--- src/rtl/decode_dispatch_ctrl.sv ---
// Decode-stage dispatch controller: buffers fetched words, classifies the head opcode
// and steers it to one of three issue ports. Optional trap path: DECODE_ILLEGAL_TRAP_EN.
module decode_dispatch_ctrl #(
    parameter int DEPTH = 2,
    parameter int PC_W  = 32,
    parameter int CNT_W = 16
) (
    input  logic             clk,
    input  logic             rst,
    input  logic             flush,
    input  logic             in_valid,
    output logic             in_ready,
    input  logic [31:0]      in_instr,
    input  logic [PC_W-1:0]  in_pc,
    output logic [2:0]       out_valid,
    input  logic [2:0]       out_ready,
    output logic [24:0]      out_data,
    output logic [6:0]       out_opcode,
    output logic             out_spec,
    output logic [PC_W-1:0]  out_pc,
    output logic [CNT_W-1:0] dispatch_count,
    output logic [CNT_W-1:0] drop_count
`ifdef DECODE_ILLEGAL_TRAP_EN
    ,
    output logic             trap_valid,
    output logic [PC_W-1:0]  trap_pc,
    input  logic             trap_ack
`endif
);

    localparam int AW = (DEPTH > 1) ? $clog2(DEPTH) : 1;
    localparam int CW = AW + 1;

    typedef enum logic {
        ST_RUN  = 1'b0,
        ST_TRAP = 1'b1
    } state_t;

    // Returns {group[1:0], spec} for an opcode; group 00 means undecodable.
    function automatic logic [2:0] classify(input logic [6:0] op);
        logic [2:0] res;
        case (op)
            7'b0110011:                         res = 3'b010;
            7'b0010011, 7'b0000011, 7'b1100111: res = 3'b011;
            7'b0100011:                         res = 3'b100;
            7'b1100011:                         res = 3'b101;
            7'b1101111:                         res = 3'b110;
            7'b0110111, 7'b0010111:             res = 3'b111;
            default:                            res = 3'b000;
        endcase
        return res;
    endfunction

    logic [31:0]      r_mem_instr [DEPTH];
    logic [PC_W-1:0]  r_mem_pc    [DEPTH];
    logic [AW-1:0]    r_rd_ptr;
    logic [AW-1:0]    r_wr_ptr;
    logic [CW-1:0]    r_count;
    state_t           r_state;
    logic [CNT_W-1:0] r_dispatch_count;
    logic [CNT_W-1:0] r_drop_count;

    state_t           w_next_state;
    logic             w_empty;
    logic             w_full;
    logic [31:0]      w_head_instr;
    logic [PC_W-1:0]  w_head_pc;
    logic [2:0]       w_class;
    logic [1:0]       w_group;
    logic             w_in_ready;
    logic [2:0]       w_out_valid;
    logic             w_push;
    logic             w_dispatch;
    logic             w_drop_pop;
    logic             w_pop;
    logic             w_clear;
    logic             w_drop_inc;

    assign w_empty      = (r_count == {CW{1'b0}});
    assign w_full       = (r_count == CW'(DEPTH));
    assign w_head_instr = r_mem_instr[r_rd_ptr];
    assign w_head_pc    = r_mem_pc[r_rd_ptr];
    assign w_class      = classify(w_head_instr[6:0]);
    assign w_group      = w_class[2:1];

    // Next-state, issue steering and FIFO control decisions.
    always_comb begin
        w_next_state = r_state;
        w_in_ready   = 1'b0;
        w_out_valid  = 3'b000;
        w_dispatch   = 1'b0;
        w_drop_pop   = 1'b0;
        w_clear      = 1'b0;
        w_drop_inc   = 1'b0;

        if (r_state == ST_RUN) begin
            w_in_ready = !w_full;
        end else begin
            w_in_ready = 1'b0;
        end

        if (flush) begin
            w_next_state = ST_RUN;
            w_clear      = 1'b1;
        end else begin
            case (r_state)
                ST_RUN: begin
                    if (!w_empty) begin
                        case (w_group)
                            2'b01:   w_out_valid = 3'b001;
                            2'b10:   w_out_valid = 3'b010;
                            2'b11:   w_out_valid = 3'b100;
                            default: begin
`ifdef DECODE_ILLEGAL_TRAP_EN
                                w_next_state = ST_TRAP;
`else
                                w_drop_pop   = 1'b1;
                                w_drop_inc   = 1'b1;
`endif
                            end
                        endcase
                        w_dispatch = |(w_out_valid & out_ready);
                    end else begin
                        w_out_valid = 3'b000;
                    end
                end
                ST_TRAP: begin
`ifdef DECODE_ILLEGAL_TRAP_EN
                    if (trap_ack) begin
                        w_clear      = 1'b1;
                        w_drop_inc   = 1'b1;
                        w_next_state = ST_RUN;
                    end else begin
                        w_next_state = ST_TRAP;
                    end
`else
                    w_next_state = ST_RUN;
`endif
                end
                default: w_next_state = ST_RUN;
            endcase
        end
    end

    assign w_push = in_valid && w_in_ready && !flush;
    assign w_pop  = w_dispatch || w_drop_pop;

    // FSM state register.
    always_ff @(posedge clk) begin
        if (rst) begin
            r_state <= ST_RUN;
        end else begin
            r_state <= w_next_state;
        end
    end

    // FIFO pointers and occupancy; a clear wins over any push or pop.
    always_ff @(posedge clk) begin
        if (rst || w_clear) begin
            r_rd_ptr <= {AW{1'b0}};
            r_wr_ptr <= {AW{1'b0}};
            r_count  <= {CW{1'b0}};
        end else begin
            if (w_push) begin
                r_wr_ptr <= r_wr_ptr + AW'(1);
            end
            if (w_pop) begin
                r_rd_ptr <= r_rd_ptr + AW'(1);
            end
            r_count <= r_count + CW'(w_push) - CW'(w_pop);
        end
    end

    // Payload storage; contents are only meaningful under a valid occupancy.
    always_ff @(posedge clk) begin
        if (w_push) begin
            r_mem_instr[r_wr_ptr] <= in_instr;
            r_mem_pc[r_wr_ptr]    <= in_pc;
        end
    end

    // Wrapping dispatch and drop statistics.
    always_ff @(posedge clk) begin
        if (rst) begin
            r_dispatch_count <= {CNT_W{1'b0}};
            r_drop_count     <= {CNT_W{1'b0}};
        end else begin
            if (w_dispatch) begin
                r_dispatch_count <= r_dispatch_count + CNT_W'(1);
            end
            if (w_drop_inc) begin
                r_drop_count <= r_drop_count + CNT_W'(1);
            end
        end
    end

    assign in_ready       = w_in_ready;
    assign out_valid      = w_out_valid;
    assign out_data       = w_head_instr[31:7];
    assign out_opcode     = w_head_instr[6:0];
    assign out_spec       = w_class[0];
    assign out_pc         = w_head_pc;
    assign dispatch_count = r_dispatch_count;
    assign drop_count     = r_drop_count;

`ifdef DECODE_ILLEGAL_TRAP_EN
    assign trap_valid = (r_state == ST_TRAP);
    assign trap_pc    = w_head_pc;
`endif

endmodule

--- config.mk ---
export PLATFORM = asap7
export DESIGN_NAME = decode_dispatch_ctrl
export DESIGN_NICKNAME = d
export VERILOG_FILES = /design/src/rtl/decode_dispatch_ctrl.sv
export SDC_FILE = /design/constraint.sdc
export NUM_CORES = 1
export LEC_CHECK = 0
export BUFFER_PORTS_ARGS = -buffer_cell BUFx2_ASAP7_75t_R
export CORE_ASPECT_RATIO = 0.6
export CORE_MARGIN = 1
export CORE_UTILIZATION = 40
export CORNER = WC
export CTS_CLUSTER_SIZE = 20
export DETAILED_ROUTE_END_ITERATION = 16
export HOLD_SLACK_MARGIN = 3.0
export SYNTH_ARGS = -nofsm -noshare
export SYNTH_HDL_FRONTEND = slang
export SYNTH_SLANG_ARGS = --single-unit
--- constraint.sdc ---
# times in ps, capacitances in fF
create_clock -name clk -period 705 [get_ports clk]
set_input_delay 70.5 -clock clk [delete_from_list [all_inputs] [get_ports clk]]
set_output_delay 70.5 -clock clk [all_outputs]
set_load 3 [all_outputs]
--- asap7_excerpts/config.mk ---
# Excerpt of asap7/config.mk
# The design's config.mk overrides what is set with ?=.
export DONT_USE_CELLS          = *x1p*_ASAP7* *xp*_ASAP7*
export DONT_USE_CELLS          += SDF* ICG*
export IO_PLACER_H             ?= M4
export IO_PLACER_V             ?= M5
export MIN_ROUTING_LAYER       ?= M2
export MIN_CLK_ROUTING_LAYER   ?= M4
export MAX_ROUTING_LAYER       ?= M7
--- asap7_excerpts/tech.lef ---
# Excerpt of asap7/lef/asap7_tech_1x_201209.lef
LAYER M1
  TYPE ROUTING ;
  DIRECTION VERTICAL ;
  PITCH 0.036 ;
  WIDTH 0.018 ;
END M1
LAYER M2
  TYPE ROUTING ;
  DIRECTION HORIZONTAL ;
  WIDTH 0.018 ;
  PITCH 0.045 0.036 ;
END M2
LAYER M3
  TYPE ROUTING ;
  DIRECTION VERTICAL ;
  PITCH 0.036 ;
  WIDTH 0.018 ;
END M3
LAYER M4
  TYPE ROUTING ;
  DIRECTION HORIZONTAL ;
  PITCH 0.048 ;
  WIDTH 0.024 ;
END M4
LAYER M5
  TYPE ROUTING ;
  DIRECTION VERTICAL ;
  PITCH 0.048 ;
  WIDTH 0.024 ;
END M5
LAYER M6
  TYPE ROUTING ;
  DIRECTION HORIZONTAL ;
  PITCH 0.064 ;
  WIDTH 0.032 ;
END M6
LAYER M7
  TYPE ROUTING ;
  DIRECTION VERTICAL ;
  PITCH 0.064 ;
  WIDTH 0.032 ;
  TYPE ROUTING ;
  DIRECTION VERTICAL ;
END M7
# Excerpt of asap7/lef/asap7sc7p5t_28_R_1x_220121a.lef
SITE asap7sc7p5t
  CLASS CORE ;
  SIZE 0.054 BY 0.270 ;
END asap7sc7p5t
--- asap7_excerpts/setRC.tcl ---
# Excerpt of asap7/setRC.tcl
# Resistance in kohm and capacitance in fF, per um of wire. Final timing uses extracted values instead.
set_layer_rc -layer M2 -resistance 4.62311E-02 -capacitance 1.84542E-01
set_layer_rc -layer M3 -resistance 3.63251E-02 -capacitance 1.53955E-01
set_layer_rc -layer M4 -resistance 2.03083E-02 -capacitance 1.89434E-01
set_layer_rc -layer M5 -resistance 1.93005E-02 -capacitance 1.71593E-01
set_layer_rc -layer M6 -resistance 1.18619E-02 -capacitance 1.76146E-01
set_layer_rc -layer M7 -resistance 1.25311E-02 -capacitance 1.47030E-01
set_wire_rc -signal -resistance 3.23151E-02 -capacitance 1.73323E-01
set_wire_rc -clock -resistance 5.13971E-02 -capacitance 1.44549E-01
--- asap7_excerpts/cells.lib ---
/* An excerpt, not the whole library; the values are those that the flow read. Cells: for some kinds
   of gate, the type with the most total area after synthesis of the first run. It also covers part
   of the worst setup path after synthesis of the first run. Delay tables are given for some arcs of
   that path. The other tables are samples, cut to their first index points. Units and nominal
   conditions, the same in each file, are given once. Everything else is left out. */
/* asap7/lib/NLDM/asap7sc7p5t_AO_RVT_SS_nldm_211120.lib.gz */
library (asap7sc7p5t_AO_RVT_SS_nldm_211120) {
  delay_model : table_lookup;
  capacitive_load_unit (1,ff);
  leakage_power_unit : "1pW";
  time_unit : "1ps";
  voltage_unit : "1V";
  nom_temperature : 100;
  nom_voltage : 0.63;
  operating_conditions (PVT_0P63V_100C) {
    process : 1;
    temperature : 100;
    voltage : 0.63;
  }
  lu_table_template (delay_template_7x7_x1) {
    variable_1 : input_net_transition;
    variable_2 : total_output_net_capacitance;
  }
  cell (AO21x1_ASAP7_75t_R) {
    area : 0.08748;
    leakage_power () {
      value : 1595.57;
    }
    pin (Y) {
      direction : output;
      function : "(A1 * A2) + (B)";
    }
    pin (A1) {
      direction : input;
      capacitance : 0.514506;
      rise_capacitance : 0.514506;
      fall_capacitance : 0.50706;
    }
    pin (A2) {
      direction : input;
      capacitance : 0.528252;
      rise_capacitance : 0.528014;
      fall_capacitance : 0.528252;
    }
    pin (B) {
      direction : input;
      capacitance : 0.529141;
      rise_capacitance : 0.525341;
      fall_capacitance : 0.529141;
    }
  }
  cell (AOI211x1_ASAP7_75t_R) {
    area : 0.17496;
    pin (Y) {
      direction : output;
      function : "(!A1 * !B * !C) + (!A2 * !B * !C)";
      timing () {
        related_pin : "A1";
        timing_sense : negative_unate;
        timing_type : combinational;
        cell_fall (delay_template_7x7_x1) {
          index_1 ("5, 10, 20, 40, 80, 160, 320");
          index_2 ("0.72, 1.44, 2.88, 5.76, 11.52, 23.04, 46.08");
          values ( \
            "20.0513, 26.5574, 39.3352, 64.6079, 114.926, 215.311, 415.942", \
            "21.3369, 27.8431, 40.6464, 65.9334, 116.217, 216.664, 417.283", \
            "23.917, 30.4087, 43.3054, 68.5675, 118.867, 219.301, 419.899", \
            "29.0513, 35.7462, 48.6161, 73.9277, 124.267, 224.725, 425.278", \
            "37.3267, 45.2822, 59.1194, 84.3061, 134.562, 235.325, 435.829", \
            "50.3652, 59.7646, 76.7004, 105.448, 156.728, 257.14, 457.487", \
            "69.8661, 82.2833, 103.992, 139.109, 197.706, 300.8, 500.796" \
          );
        }
      }
    }
    pin (A1) {
      direction : input;
      capacitance : 0.760731;
      rise_capacitance : 0.758134;
      fall_capacitance : 0.760731;
    }
    pin (A2) {
      direction : input;
      capacitance : 0.842862;
      rise_capacitance : 0.833361;
      fall_capacitance : 0.842862;
    }
    pin (B) {
      direction : input;
      capacitance : 0.820116;
      rise_capacitance : 0.811382;
      fall_capacitance : 0.820116;
    }
    pin (C) {
      direction : input;
      capacitance : 0.904409;
      rise_capacitance : 0.904409;
      fall_capacitance : 0.901558;
    }
  }
}
/* asap7/lib/NLDM/asap7sc7p5t_SEQ_RVT_SS_nldm_220123.lib */
library (asap7sc7p5t_SEQ_RVT_SS_nldm_220123) {
  power_lut_template (passive_power_template_7x1) {
    variable_1 : input_transition_time;
  }
  cell (DFFHQNx1_ASAP7_75t_R) {
    area : 0.2916;
    leakage_power () {
      value : 3148.24;
    }
    pin (QN) {
      direction : output;
      function : "IQN";
    }
    pin (CLK) {
      direction : input;
      capacitance : 0.446638;
      rise_capacitance : 0.446567;
      fall_capacitance : 0.446638;
      internal_power () {
        when : "(!D * !QN)";
        fall_power (passive_power_template_7x1) {
          index_1 ("5, 10");
          values ( \
            "0.451302, 0.449199" \
          );
        }
      }
    }
    pin (D) {
      direction : input;
      capacitance : 0.524726;
      rise_capacitance : 0.524726;
      fall_capacitance : 0.518657;
    }
    ff (IQN,IQNN) {
      clocked_on : "CLK";
      next_state : "!D";
    }
  }
}
/* asap7/lib/NLDM/asap7sc7p5t_SIMPLE_RVT_SS_nldm_211120.lib.gz */
library (asap7sc7p5t_SIMPLE_RVT_SS_nldm_211120) {
  lu_table_template (delay_template_7x7_x1) {
    variable_1 : input_net_transition;
    variable_2 : total_output_net_capacitance;
  }
  cell (AND2x2_ASAP7_75t_R) {
    area : 0.08748;
    pin (Y) {
      direction : output;
      function : "(A * B)";
      timing () {
        related_pin : "B";
        timing_sense : positive_unate;
        timing_type : combinational;
        cell_fall (delay_template_7x7_x1) {
          index_1 ("5, 10, 20, 40, 80, 160, 320");
          index_2 ("1.44, 2.88, 5.76, 11.52, 23.04, 46.08, 92.16");
          values ( \
            "28.4799, 33.1928, 41.1152, 55.6228, 83.7529, 139.663, 251.243", \
            "30.1334, 34.8366, 42.7967, 57.3146, 85.4659, 141.352, 252.937", \
            "33.7086, 38.4094, 46.3877, 60.9097, 89.1309, 145.002, 256.54", \
            "40.9098, 45.5245, 53.4123, 67.8477, 96.0312, 151.862, 263.44", \
            "52.0512, 57.0897, 65.2995, 79.9126, 107.983, 163.351, 274.894", \
            "67.3305, 72.7524, 81.4372, 96.4364, 124.595, 180.207, 290.629", \
            "87.5312, 93.6967, 103.125, 118.586, 147.11, 203.057, 314.595" \
          );
        }
      }
    }
    pin (A) {
      direction : input;
      capacitance : 0.447496;
      rise_capacitance : 0.447496;
      fall_capacitance : 0.437154;
    }
    pin (B) {
      direction : input;
      capacitance : 0.490388;
      rise_capacitance : 0.489888;
      fall_capacitance : 0.490388;
    }
  }
  cell (NOR2x1_ASAP7_75t_R) {
    area : 0.08748;
    leakage_power () {
      value : 1352.53;
    }
    pin (Y) {
      direction : output;
      function : "(!A * !B)";
    }
    pin (A) {
      direction : input;
      capacitance : 0.940205;
      rise_capacitance : 0.913092;
      fall_capacitance : 0.940205;
    }
    pin (B) {
      direction : input;
      capacitance : 0.955654;
      rise_capacitance : 0.955654;
      fall_capacitance : 0.953931;
    }
  }
}
Yosys cells after proc, flatten, opt, wreduce, memory -nomap -nowiden
Memory sizes are Yosys's and may differ from the RTL's. A register that Yosys moved wholly into a read port is not among the register bits.
Cells that the tools add are included.
Cells by class
  add/sub/neg operators: 6
  shift-type cells: 0
  reduce and logical (&&, ||, !) cells: 11
  multiplexer cells: 18
  multipliers: 0
  equal/unequal tests: 13
  bitwise logic cells: 1
  div/mod/pow operators: 0
  magnitude comparators: 0
Operator list (number)
  $add 16x1->16 const B: 2
  $eq 7x6->1 const B: 3
  $eq 7x7->1 const B: 3
  $pmux 3 s6: 1
  $eq 7x5->1 const B: 2
  $mux 1: 12
  $mux 3: 4
  $pmux 3 s3: 1
  $reduce_or 3->1: 3
  $eq 7x2->1 const B: 1
  $eq 2x2->1 const B: 3
  $and 3x3->3: 1
  $add 1x1->1 const B: 2
  $add 2x1->2: 1
  $eq 2x1->1 const B: 1
  $logic_and 1x1->1: 2
  $logic_not 1->1: 2
  $logic_not 2->1: 1
  $logic_or 1x1->1: 2
  $reduce_or 2->1: 1
  $sub 2x1->2: 1
Storage, ports and cells
  ROM bits: 0
  flip-flop bits (word level): 36
  RAM bits: 128
  latch bits: 0
  memories kept: 2
  input bits: 71
Memories
  r_mem_instr: depth 2, width 32, rd ports 1, clocked after memory_dff 1, write ports 1, RTL line 54  | logic [31:0] r_mem_instr [DEPTH];
  r_mem_pc: depth 2, width 32, rd ports 1, clocked after memory_dff 1, write ports 1, RTL line 55  | logic [PC_W-1:0] r_mem_pc [DEPTH];

Longest topological paths before layout
Gate-level depths: netlist of the first run.
  word-level depth: 14
  mapped depth: 12
  mapped depth without buffers: 9

Worst setup path after synthesis of the first run
No wires, ideal clock.
  path type: register to register
  start: register (tool-made name)
  end: register r_drop_count[8] (netlist: drop_count[8])
  period minus slack after synthesis: 579.2 ps
  arrival: 552.4 ps
  cell stages (with the launch flop): 13
  path buffers: 3
  setup slack: 125.8 ps
  path through: DFFHQNx1 -> BUFx6f -> AND2x2 -> AO21x1 -> INVx3 -> AOI211x1 -> OA21x2 -> OR3x1 -> BUFx6f -> OR5x1 -> NAND2x1 -> OA211x2 -> BUFx6f
RTL lines
  end signal: assignment: RTL line 186  | r_drop_count <= {CNT_W{1'b0}};
  end signal: assignment: RTL line 192  | r_drop_count <= r_drop_count + CNT_W'(1);
  end: declaration: RTL line 61  | logic [CNT_W-1:0] r_drop_count;

Cells and area after synthesis of the first run, for the excerpt's cell types
Instances and area
  DFFHQNx1: number 165, area of all instances 48.114 um2
  AO21x1: number 139, area of all instances 12.160 um2
  NOR2x1: number 135, area of all instances 11.810 um2
  AND2x2: number 78, area of all instances 6.823 um2
  AOI211x1: number 3, area of all instances 0.525 um2
  other types (27): number 290, area of all instances 27.556 um2
  total: number 810, area of all instances 106.988 um2

Worst setup path after synthesis of the first run, arc by arc
No wires, ideal clock.
Launch
  path type: register to register
  launch clock arrival: 0.0 ps
Arc by arc
  DFFHQNx1: timing arc CLK -> QN, edges rise -> fall, slew at the input 0.0 ps, load 1.12 fF, cell delay 71.7 ps
  BUFx6f: timing arc A -> Y, edges fall -> fall, slew at the input 35.8 ps, load 6.60 fF, cell delay 38.5 ps
  AND2x2: timing arc B -> Y, edges fall -> fall, slew at the input 18.8 ps, load 0.53 fF, cell delay 30.3 ps
  AO21x1: timing arc B -> Y, edges fall -> fall, slew at the input 11.5 ps, load 3.15 fF, cell delay 46.8 ps
  INVx3: timing arc A -> Y, edges fall -> rise, slew at the input 38.5 ps, load 5.28 fF, cell delay 28.2 ps
  AOI211x1: timing arc A1 -> Y, edges rise -> fall, slew at the input 34.3 ps, load 1.90 fF, cell delay 38.3 ps
  OA21x2: timing arc A2 -> Y, edges fall -> fall, slew at the input 54.9 ps, load 1.71 fF, cell delay 51.3 ps
  OR3x1: timing arc B -> Y, edges fall -> fall, slew at the input 20.1 ps, load 1.12 fF, cell delay 48.7 ps
  BUFx6f: timing arc A -> Y, edges fall -> fall, slew at the input 22.9 ps, load 6.33 fF, cell delay 33.8 ps
  OR5x1: timing arc E -> Y, edges fall -> fall, slew at the input 18.1 ps, load 1.43 fF, cell delay 80.3 ps
  NAND2x1: timing arc B -> Y, edges fall -> rise, slew at the input 34.5 ps, load 0.36 fF, cell delay 18.7 ps
  OA211x2: timing arc B -> Y, edges rise -> rise, slew at the input 24.5 ps, load 1.12 fF, cell delay 42.6 ps
  BUFx6f: timing arc A -> Y, edges rise -> rise, slew at the input 20.4 ps, load 0.52 fF, cell delay 23.2 ps
End of the path
  arrival: 552.4 ps
  data required time: 678.2 ps
  setup slack: 125.8 ps

==> results of run 1 <==
## power by group
part,total (uW),switching [uW],internal [uW]
clock network,200,80.2,120
registers,316,32.3,283
logic,160,70.1,89.2
## stage by stage
stage	std cells	setup WS (ps)	util, %	area, um2	total power, uW
2_1_floorplan	810	125.8	-	107.0	441.6
3_3_place_gp	1022	52.11	45.23	118.3	472.7
3_5_place_dp	1022	42.99	45.23	118.3	472.8
4_1_cts	1184	34.67	50.99	133.4	680.5
5_1_grt	1189	12.83	51.13	133.7	698.7
6_report	1189	39.96	51.13	133.7	676.1
## final timing paths
check	endpoint	startpoint	cells after the start	slack (ps)
max	drop_count[15]	register	8	40
max reg2reg	drop_count[15]	register	8	40
min	r_wr_ptr	flush	4	16
min reg2reg	dispatch_count[14]	dispatch_count[14]	1	92
## cells in the final DEF (no fill, tap or decap), drive strengths merged
master,n
AO31,3
AOI21,61
NAND3,1
NOR3,6
OR3,13
OA33,1
BUF,344
OR2,11
AND4,4
AND2,79
OR4,9
OA21,6
INV,51
NAND2,11
AOI211,3
OR5,5
XNOR2,11
DFFHQN,165
OA211,9
AND3,18
AO32,1
OAI21,10
AO21,140
NOR2,135
## cell families after synthesis
logic type / after synthesis / synth area share [%]
AND/OR/NAND/NOR: 292 / 24.73
buffers and inverters: 108 / 6.500
XOR/XNOR: 11 / 1.649
AO/OA/AOI/OAI: 234 / 22.14
flip-flops: 165 / 44.97
## routing by layer
layer | track usage (%) | up-vias | wire length [um]
M6 | 0 | 0 | 0
M2 | 21.05 | 3991 | 1073
M4 | 3.602 | 126 | 181
M1 | - | 3215 | -
M5 | 2.540 | 0 | 88
M3 | 12.62 | 359 | 852
M7 | 0 | - | 0
## layout make-up
cell class	instances	area (um2)
multi-input cells	537	51.92
well taps	92	2.683
inverters	48	2.202
flip-flops and latches	165	48.14
clock buffers	28	5.234
repair buffers	316	23.27
fillers	1395	127.8
clock inverters	3	0.2770
## Yosys cell counts, drive strengths merged
cell type / instances / area share, %
BUF: 60 / 4.4
OA33: 1 / 0.14
DFFHQN: 165 / 45
AO31: 3 / 0.65
NOR3: 6 / 0.90
AO21: 140 / 11
OR5: 5 / 0.55
NAND2: 11 / 0.90
AND4: 4 / 0.38
OR4: 9 / 0.86
OA21: 6 / 0.57
AO32: 1 / 0.11
AND2: 79 / 6.5
XNOR2: 11 / 1.6
AOI211: 3 / 0.49
OR3: 13 / 1.1
NOR2: 135 / 11
OAI21: 10 / 1.1
INV: 48 / 2.1
AND3: 18 / 1.5
OA211: 9 / 0.98
NAND3: 1 / 0.15
OR2: 11 / 0.90
AOI21: 61 / 6.7
## state kept, by name (all words and copies together) (netlist names), named ones only
| name | cells |
|---|---|
| dispatch_count | 16 |
| drop_count | 16 |
| r_count | 2 |
| r_mem_instr | 64 |
| r_mem_pc | 64 |
| r_rd_ptr | 1 |
| r_wr_ptr | 1 |
## tightest hold or removal path, cell delays in order
cell and delay [ps]:
BUFx2_ASAP7_75t_R 19, BUFx2_ASAP7_75t_R 35, OR4x1_ASAP7_75t_R 27, INVx1_ASAP7_75t_R 10
## timing repair
item | 4_1_cts | 5_1_grt
hold buffers | 131 | 5
endpoints found under the hold margin | 132 | 8
setup endpoints to repair | 0 | 0
==> impl_results.md, run 1 <==
- Outcome: complete, no violations
- PwrDens: 5056 mW/mm2
- Synthesized netlist cell count: 810
- Post-Route Hold Slack: 15.70 ps
- Fin. Hold Viols: 0
- Post-route antenna net violation count: 0
- Signal arrival time at the worst endpoint: 783 ps
- Unrepaired setup endpoints after global routing: no
- Worst Setup Path Type: register to register
- Vias in the first global route: 7163
- Startpoint kind of the worst setup timing path: register
- Depth of the CTS H-tree: 4
- Buffers and inverters on the worst path: 1
- Slowest stage delay, CP: 123 ps
- Warnings, synthesis: 1
- Total inserted antenna cells: 0
- Setup TNS Final: 0 ps
- Detailed placement HPWL: 1.514 mm
- Leftover overflow at the end of global routing: 0
- Number of buffers inserted to repair setup after CTS: 0
- Total Routing Usage GR: 8.040%
- Least-Margin Pin Slew: 255.3 ps
- Die Outline Area: 339.0 um2
- Max-slew violation count: 0
- Synthesized netlist net count: 881
- Period utilization: 94.33%
- Row cnt: 46
- Finish-stage setup viols: 0
- Pin count of the biggest net entering global routing: 70
- Area growth from synthesis to layout: 24.99%
- Total of buffers placed on input and output ports: 171
- Classification of the worst-slack hold path: primary input to register
- Source-to-sink clock delay at the later pin of the worst-skew pair: 125 ps
- Drt first-iter violations: 157
- First-pass GRT wire length: 3.500 mm
- First-pass iteration count of the detailed router: 3
- Sequence of cells on the critical path: BUFx2, NOR3x1, AO21x1, OA211x2, OR3x1, OR3x1, OR4x1, AND3x2
- Static leakage power: 1.604 uW
- Vias after detailed routing: 7691
- Top-Level Pins: 172
- CP delay by family, top: simple AND/OR/NAND/NOR gates
- Number of remaining DRC errors: 0
- Share of layout cells above drive strength 1: 43.21%
- Vert. Die Dim: 14.67 um
- Total wire length: 2.196 mm
- Die outline width: 23.11 um
- Number of instances resized during post-cts repair: 0
- Synthesized area divided by synthesized cell count: 0.1321 um2
- Worst clock skew: 7.054 ps
- Max transition margin: 20.21%
- Largest fanout on the critical path: 28
- F_max: 1504 MHz
- Clk Tree Root Cell: BUFx4_ASAP7_75t_R
- Kind of end point of the critical path: register
- Maximum vdd ir drop: 2.589 mV
- Sequential element share of the synthesized area: 44.97%
- Routability cong.: 0.5562
- Top cell by count, worst path: OR3x1_ASAP7_75t_R
- Seq cells post-synth: 165
- Unique cell type count in the Yosys netlist: 32
- Clock tree from TritonCTS: built
- Clock slew seen by the registers of the worst setup and hold paths: 23 ps
- Initial core utilization: 40.90%
- Number of sinks driven by the clock tree: 165
- Minimum clock period: 665.0 ps
- Maximum Capacitance Violations: 0
- Core area: 261.6 um2
- # nets final: 1156
- Synthesized area: 107.0 um2
- Required time of the worst setup path: 823 ps
- Number of buffers between clock root and the deepest sink: 2
- Cell at the slowest stage of the critical path: DFFHQNx3_ASAP7_75t_R
- TritonCTS buffer count: 17
- Via-per-instance ratio: 6.468
- Routed wire per std cell: 1.847 um
No activity file was read; power rests on OpenSTA's default activity.
==> run 2: changes to the inputs <==
Settings changed: CAP_MARGIN set to 10, CORE_UTILIZATION 40 to 49, GPL_TIMING_DRIVEN set to 0, PLACE_DENSITY set to 0.74.
==> impl_results.md, run 2 (same netlist as run 1, synthesis figures left out) <==
- Initial core utilization: 49.63% (+8.7 points)
- Total Routing Usage GR: 10.35% (+2.3 points)
- Number of remaining DRC errors: 0 (unchanged)
- Die outline width: 21.08 um (-8.8%)
- Kind of end point of the critical path: register
- Most common cell after layout, fill and taps aside: BUFx2_ASAP7_75t_R
- M3 capacity usage during global routing: 17.47% (+4.9 points)
- Startpoint kind of the worst setup timing path: register
- Hold path startpoint: in_instr[6]
- Via-per-instance ratio: 6.675 (+3.2%)
- Vias after detailed routing: 8163 (+6.1%)
- Clock slew seen by the registers of the worst setup and hold paths: 24 ps (about the same)
- Overall Power: 656.8 uW (-2.9%)
- Largest fanout on the critical path: 10 (-64%)
- Total wire length: 2.380 mm (+8.4%)
- M4 capacity usage during global routing: 3.914% (+0.31 points)
- PwrDens: 4831 mW/mm2 (-4.4%)
- Required time of the worst setup path: 811 ps (-12 ps)
- F_max: 1645 MHz (+9.4%)
- Die Outline Area: 283.4 um2 (-16%)
- Most used cells in the layout excluding fill and tap cells: 353 x BUFx2_ASAP7_75t_R, 165 x DFFHQNx1_ASAP7_75t_R, 139 x AO21x1_ASAP7_75t_R, 135 x NOR2x1_ASAP7_75t_R, 78 x AND2x2_ASAP7_75t_R
- Unrepaired setup endpoints after global routing: no
- Vert. Die Dim: 13.45 um (-8.3%)
- Top-Level Pins: 172 (unchanged)
- Number of buffers between clock root and the deepest sink: 2 (unchanged)
- Least-Margin Pin Slew: 103.6 ps (-151.7 ps)
- Detailed placement HPWL: 1.709 mm (+13%)
- Period utilization: 86.23% (-8.1 points)
- Worst clock skew: 8.545 ps (+1.491 ps)
- # nets final: 1199 (+3.7%)
- Maximum vdd ir drop: 1.582 mV (-39%)
- Worst Setup Path Type: register to register
- Max transition margin: 67.61% (+47 points)
- Vias in the first global route: 7626 (+6.5%)
- Row cnt: 42 (-8.7%)
- Share of layout cells above drive strength 1: 45.22% (+2.0 points)
- Outcome: complete, no violations
- Clock tree from TritonCTS: built
- Max-slew violation count: 0 (unchanged)
- Maximum Capacitance Violations: 0 (unchanged)
- Finish-stage setup viols: 0 (unchanged)
- Fin. Hold Viols: 0 (unchanged)
- Post-route M2 wirelength: 1.038 mm (-3.3%)
- Clk Tree Root Cell: BUFx4_ASAP7_75t_R
- GR peak layer: M2
- Setup TNS Final: 0 ps (unchanged)
- First-pass GRT wire length: 3.707 mm (+5.9%)
- M2 capacity usage during global routing: 26.60% (+5.5 points)
- Static leakage power: 1.670 uW (+4.1%)
- Classification of the worst-slack hold path: primary input to register
- Total inserted antenna cells: 0 (unchanged)
- Total M4 wirelength after detailed routing: 260 um (+44%)
- Leftover overflow at the end of global routing: 0 (unchanged)
- Routability cong.: 0.5832 (+4.9%)
- Area growth from synthesis to layout: 27.06%
- Source-to-sink clock delay at the later pin of the worst-skew pair: 126 ps (about the same)
- Depth of the CTS H-tree: 4 (unchanged)
- Number of instances resized during post-cts repair: 0 (unchanged)
- Drt first-iter violations: 93 (-41%)
- M3 wirelength from detailed routing: 988 um (+16%)
- Routed wire per std cell: 1.946 um (+5.4%)
- Total of buffers placed on input and output ports: 170 (-0.58%)
- Post-route antenna net violation count: 0 (unchanged)
- Minimum clock period: 607.9 ps (-57.15 ps)
- Number of sinks driven by the clock tree: 165 (unchanged)
- Core area: 215.6 um2 (-18%)
- First-pass iteration count of the detailed router: 4 (+1)
- Pin count of the biggest net entering global routing: 17 (-76%)
- TritonCTS buffer count: 17 (unchanged)
- Signal arrival time at the worst endpoint: 714 ps (-70 ps)
- Top flop regs: r_mem_instr (64), r_mem_pc (64)
run 2: cell types whose count changed in the layout (fill, tap and decap cells not counted):
| cell | previous run | this run |
|---|---|---|
| DFFHQNx3_ASAP7_75t_R | 1 | 0 |
| BUFx10_ASAP7_75t_R | 20 | 17 |
| BUFx5_ASAP7_75t_R | 2 | 0 |
| INVx5_ASAP7_75t_R | 2 | 0 |
| BUFx24_ASAP7_75t_R | 1 | 0 |
| INVx3_ASAP7_75t_R | 2 | 3 |
| DFFHQNx1_ASAP7_75t_R | 164 | 165 |
| BUFx6f_ASAP7_75t_R | 2 | 4 |
| BUFx3_ASAP7_75t_R | 0 | 6 |
| BUFx4f_ASAP7_75t_R | 4 | 6 |
| BUFx2_ASAP7_75t_R | 314 | 353 |
run 2: worst paths after layout:
kind,endpoint,slack [ps],cells after the start
min reg2reg,dispatch_count[14],97,1
max,drop_count[8],97,12
min,r_mem_instr[0][6],9,3
max reg2reg,drop_count[8],97,12
run 2: where the power goes:
group	switching, uW	internal (uW)	leakage, uW
registers	30.9	283	0.490
logic	73.6	91.3	1.09
clock network	76.4	100	0.0910
total	181	474	1.67
run 2: metal layers:
metal / part of all wire [%] / up-vias
M4: 11 / 118
M1: - / 3300
M3: 42 / 477
M7: 0 / -
M2: 44 / 4268
M5: 3.9 / 0
M6: 0 / 0
run 2: worst max-delay path: stages, from the launching register on:
cell and delay (ps):
DFFHQNx1_ASAP7_75t_R 81, BUFx6f_ASAP7_75t_R 39, BUFx6f_ASAP7_75t_R 35, AND2x2_ASAP7_75t_R 32
AO32x1_ASAP7_75t_R 60, AND4x1_ASAP7_75t_R 38, OR3x1_ASAP7_75t_R 44, OR3x1_ASAP7_75t_R 51
BUFx6f_ASAP7_75t_R 36, OR5x1_ASAP7_75t_R 82, NAND2x1_ASAP7_75t_R 20, OA211x2_ASAP7_75t_R 43
BUFx6f_ASAP7_75t_R 23
run 2: area by class of cell:
type,instances,area [um2]
clock inverter,2,0.1458
inverter,48,2.202
multi-input combinational,537,51.92
timing repair buffer,299,21.80
tap,84,2.449
buffer,60,4.753
fill,1103,79.61
sequential,165,48.11
clock buffer,28,4.564
run 2: through the flow:
step | instances | worst slack, ps | cell area, um2 | util (%) | hold slack (ps)
6_report | 1223 | 97.11 | 135.9 | 63.07 | 8.846
2_1_floorplan | 810 | 125.8 | 107.0 | - | 80.62
3_3_place_gp | 1064 | 100.5 | 121.8 | 56.52 | 95.08
5_1_grt | 1223 | 79.25 | 135.9 | 63.07 | 2.972
4_1_cts | 1198 | 98.07 | 134.1 | 62.22 | 3.019
3_5_place_dp | 1064 | 98.83 | 121.8 | 56.52 | 98.20
run 2: repair_timing:
item,4_1_cts,5_1_grt
hold endpoints to repair,132,44
setup buffers,0,0
hold buffers,104,25
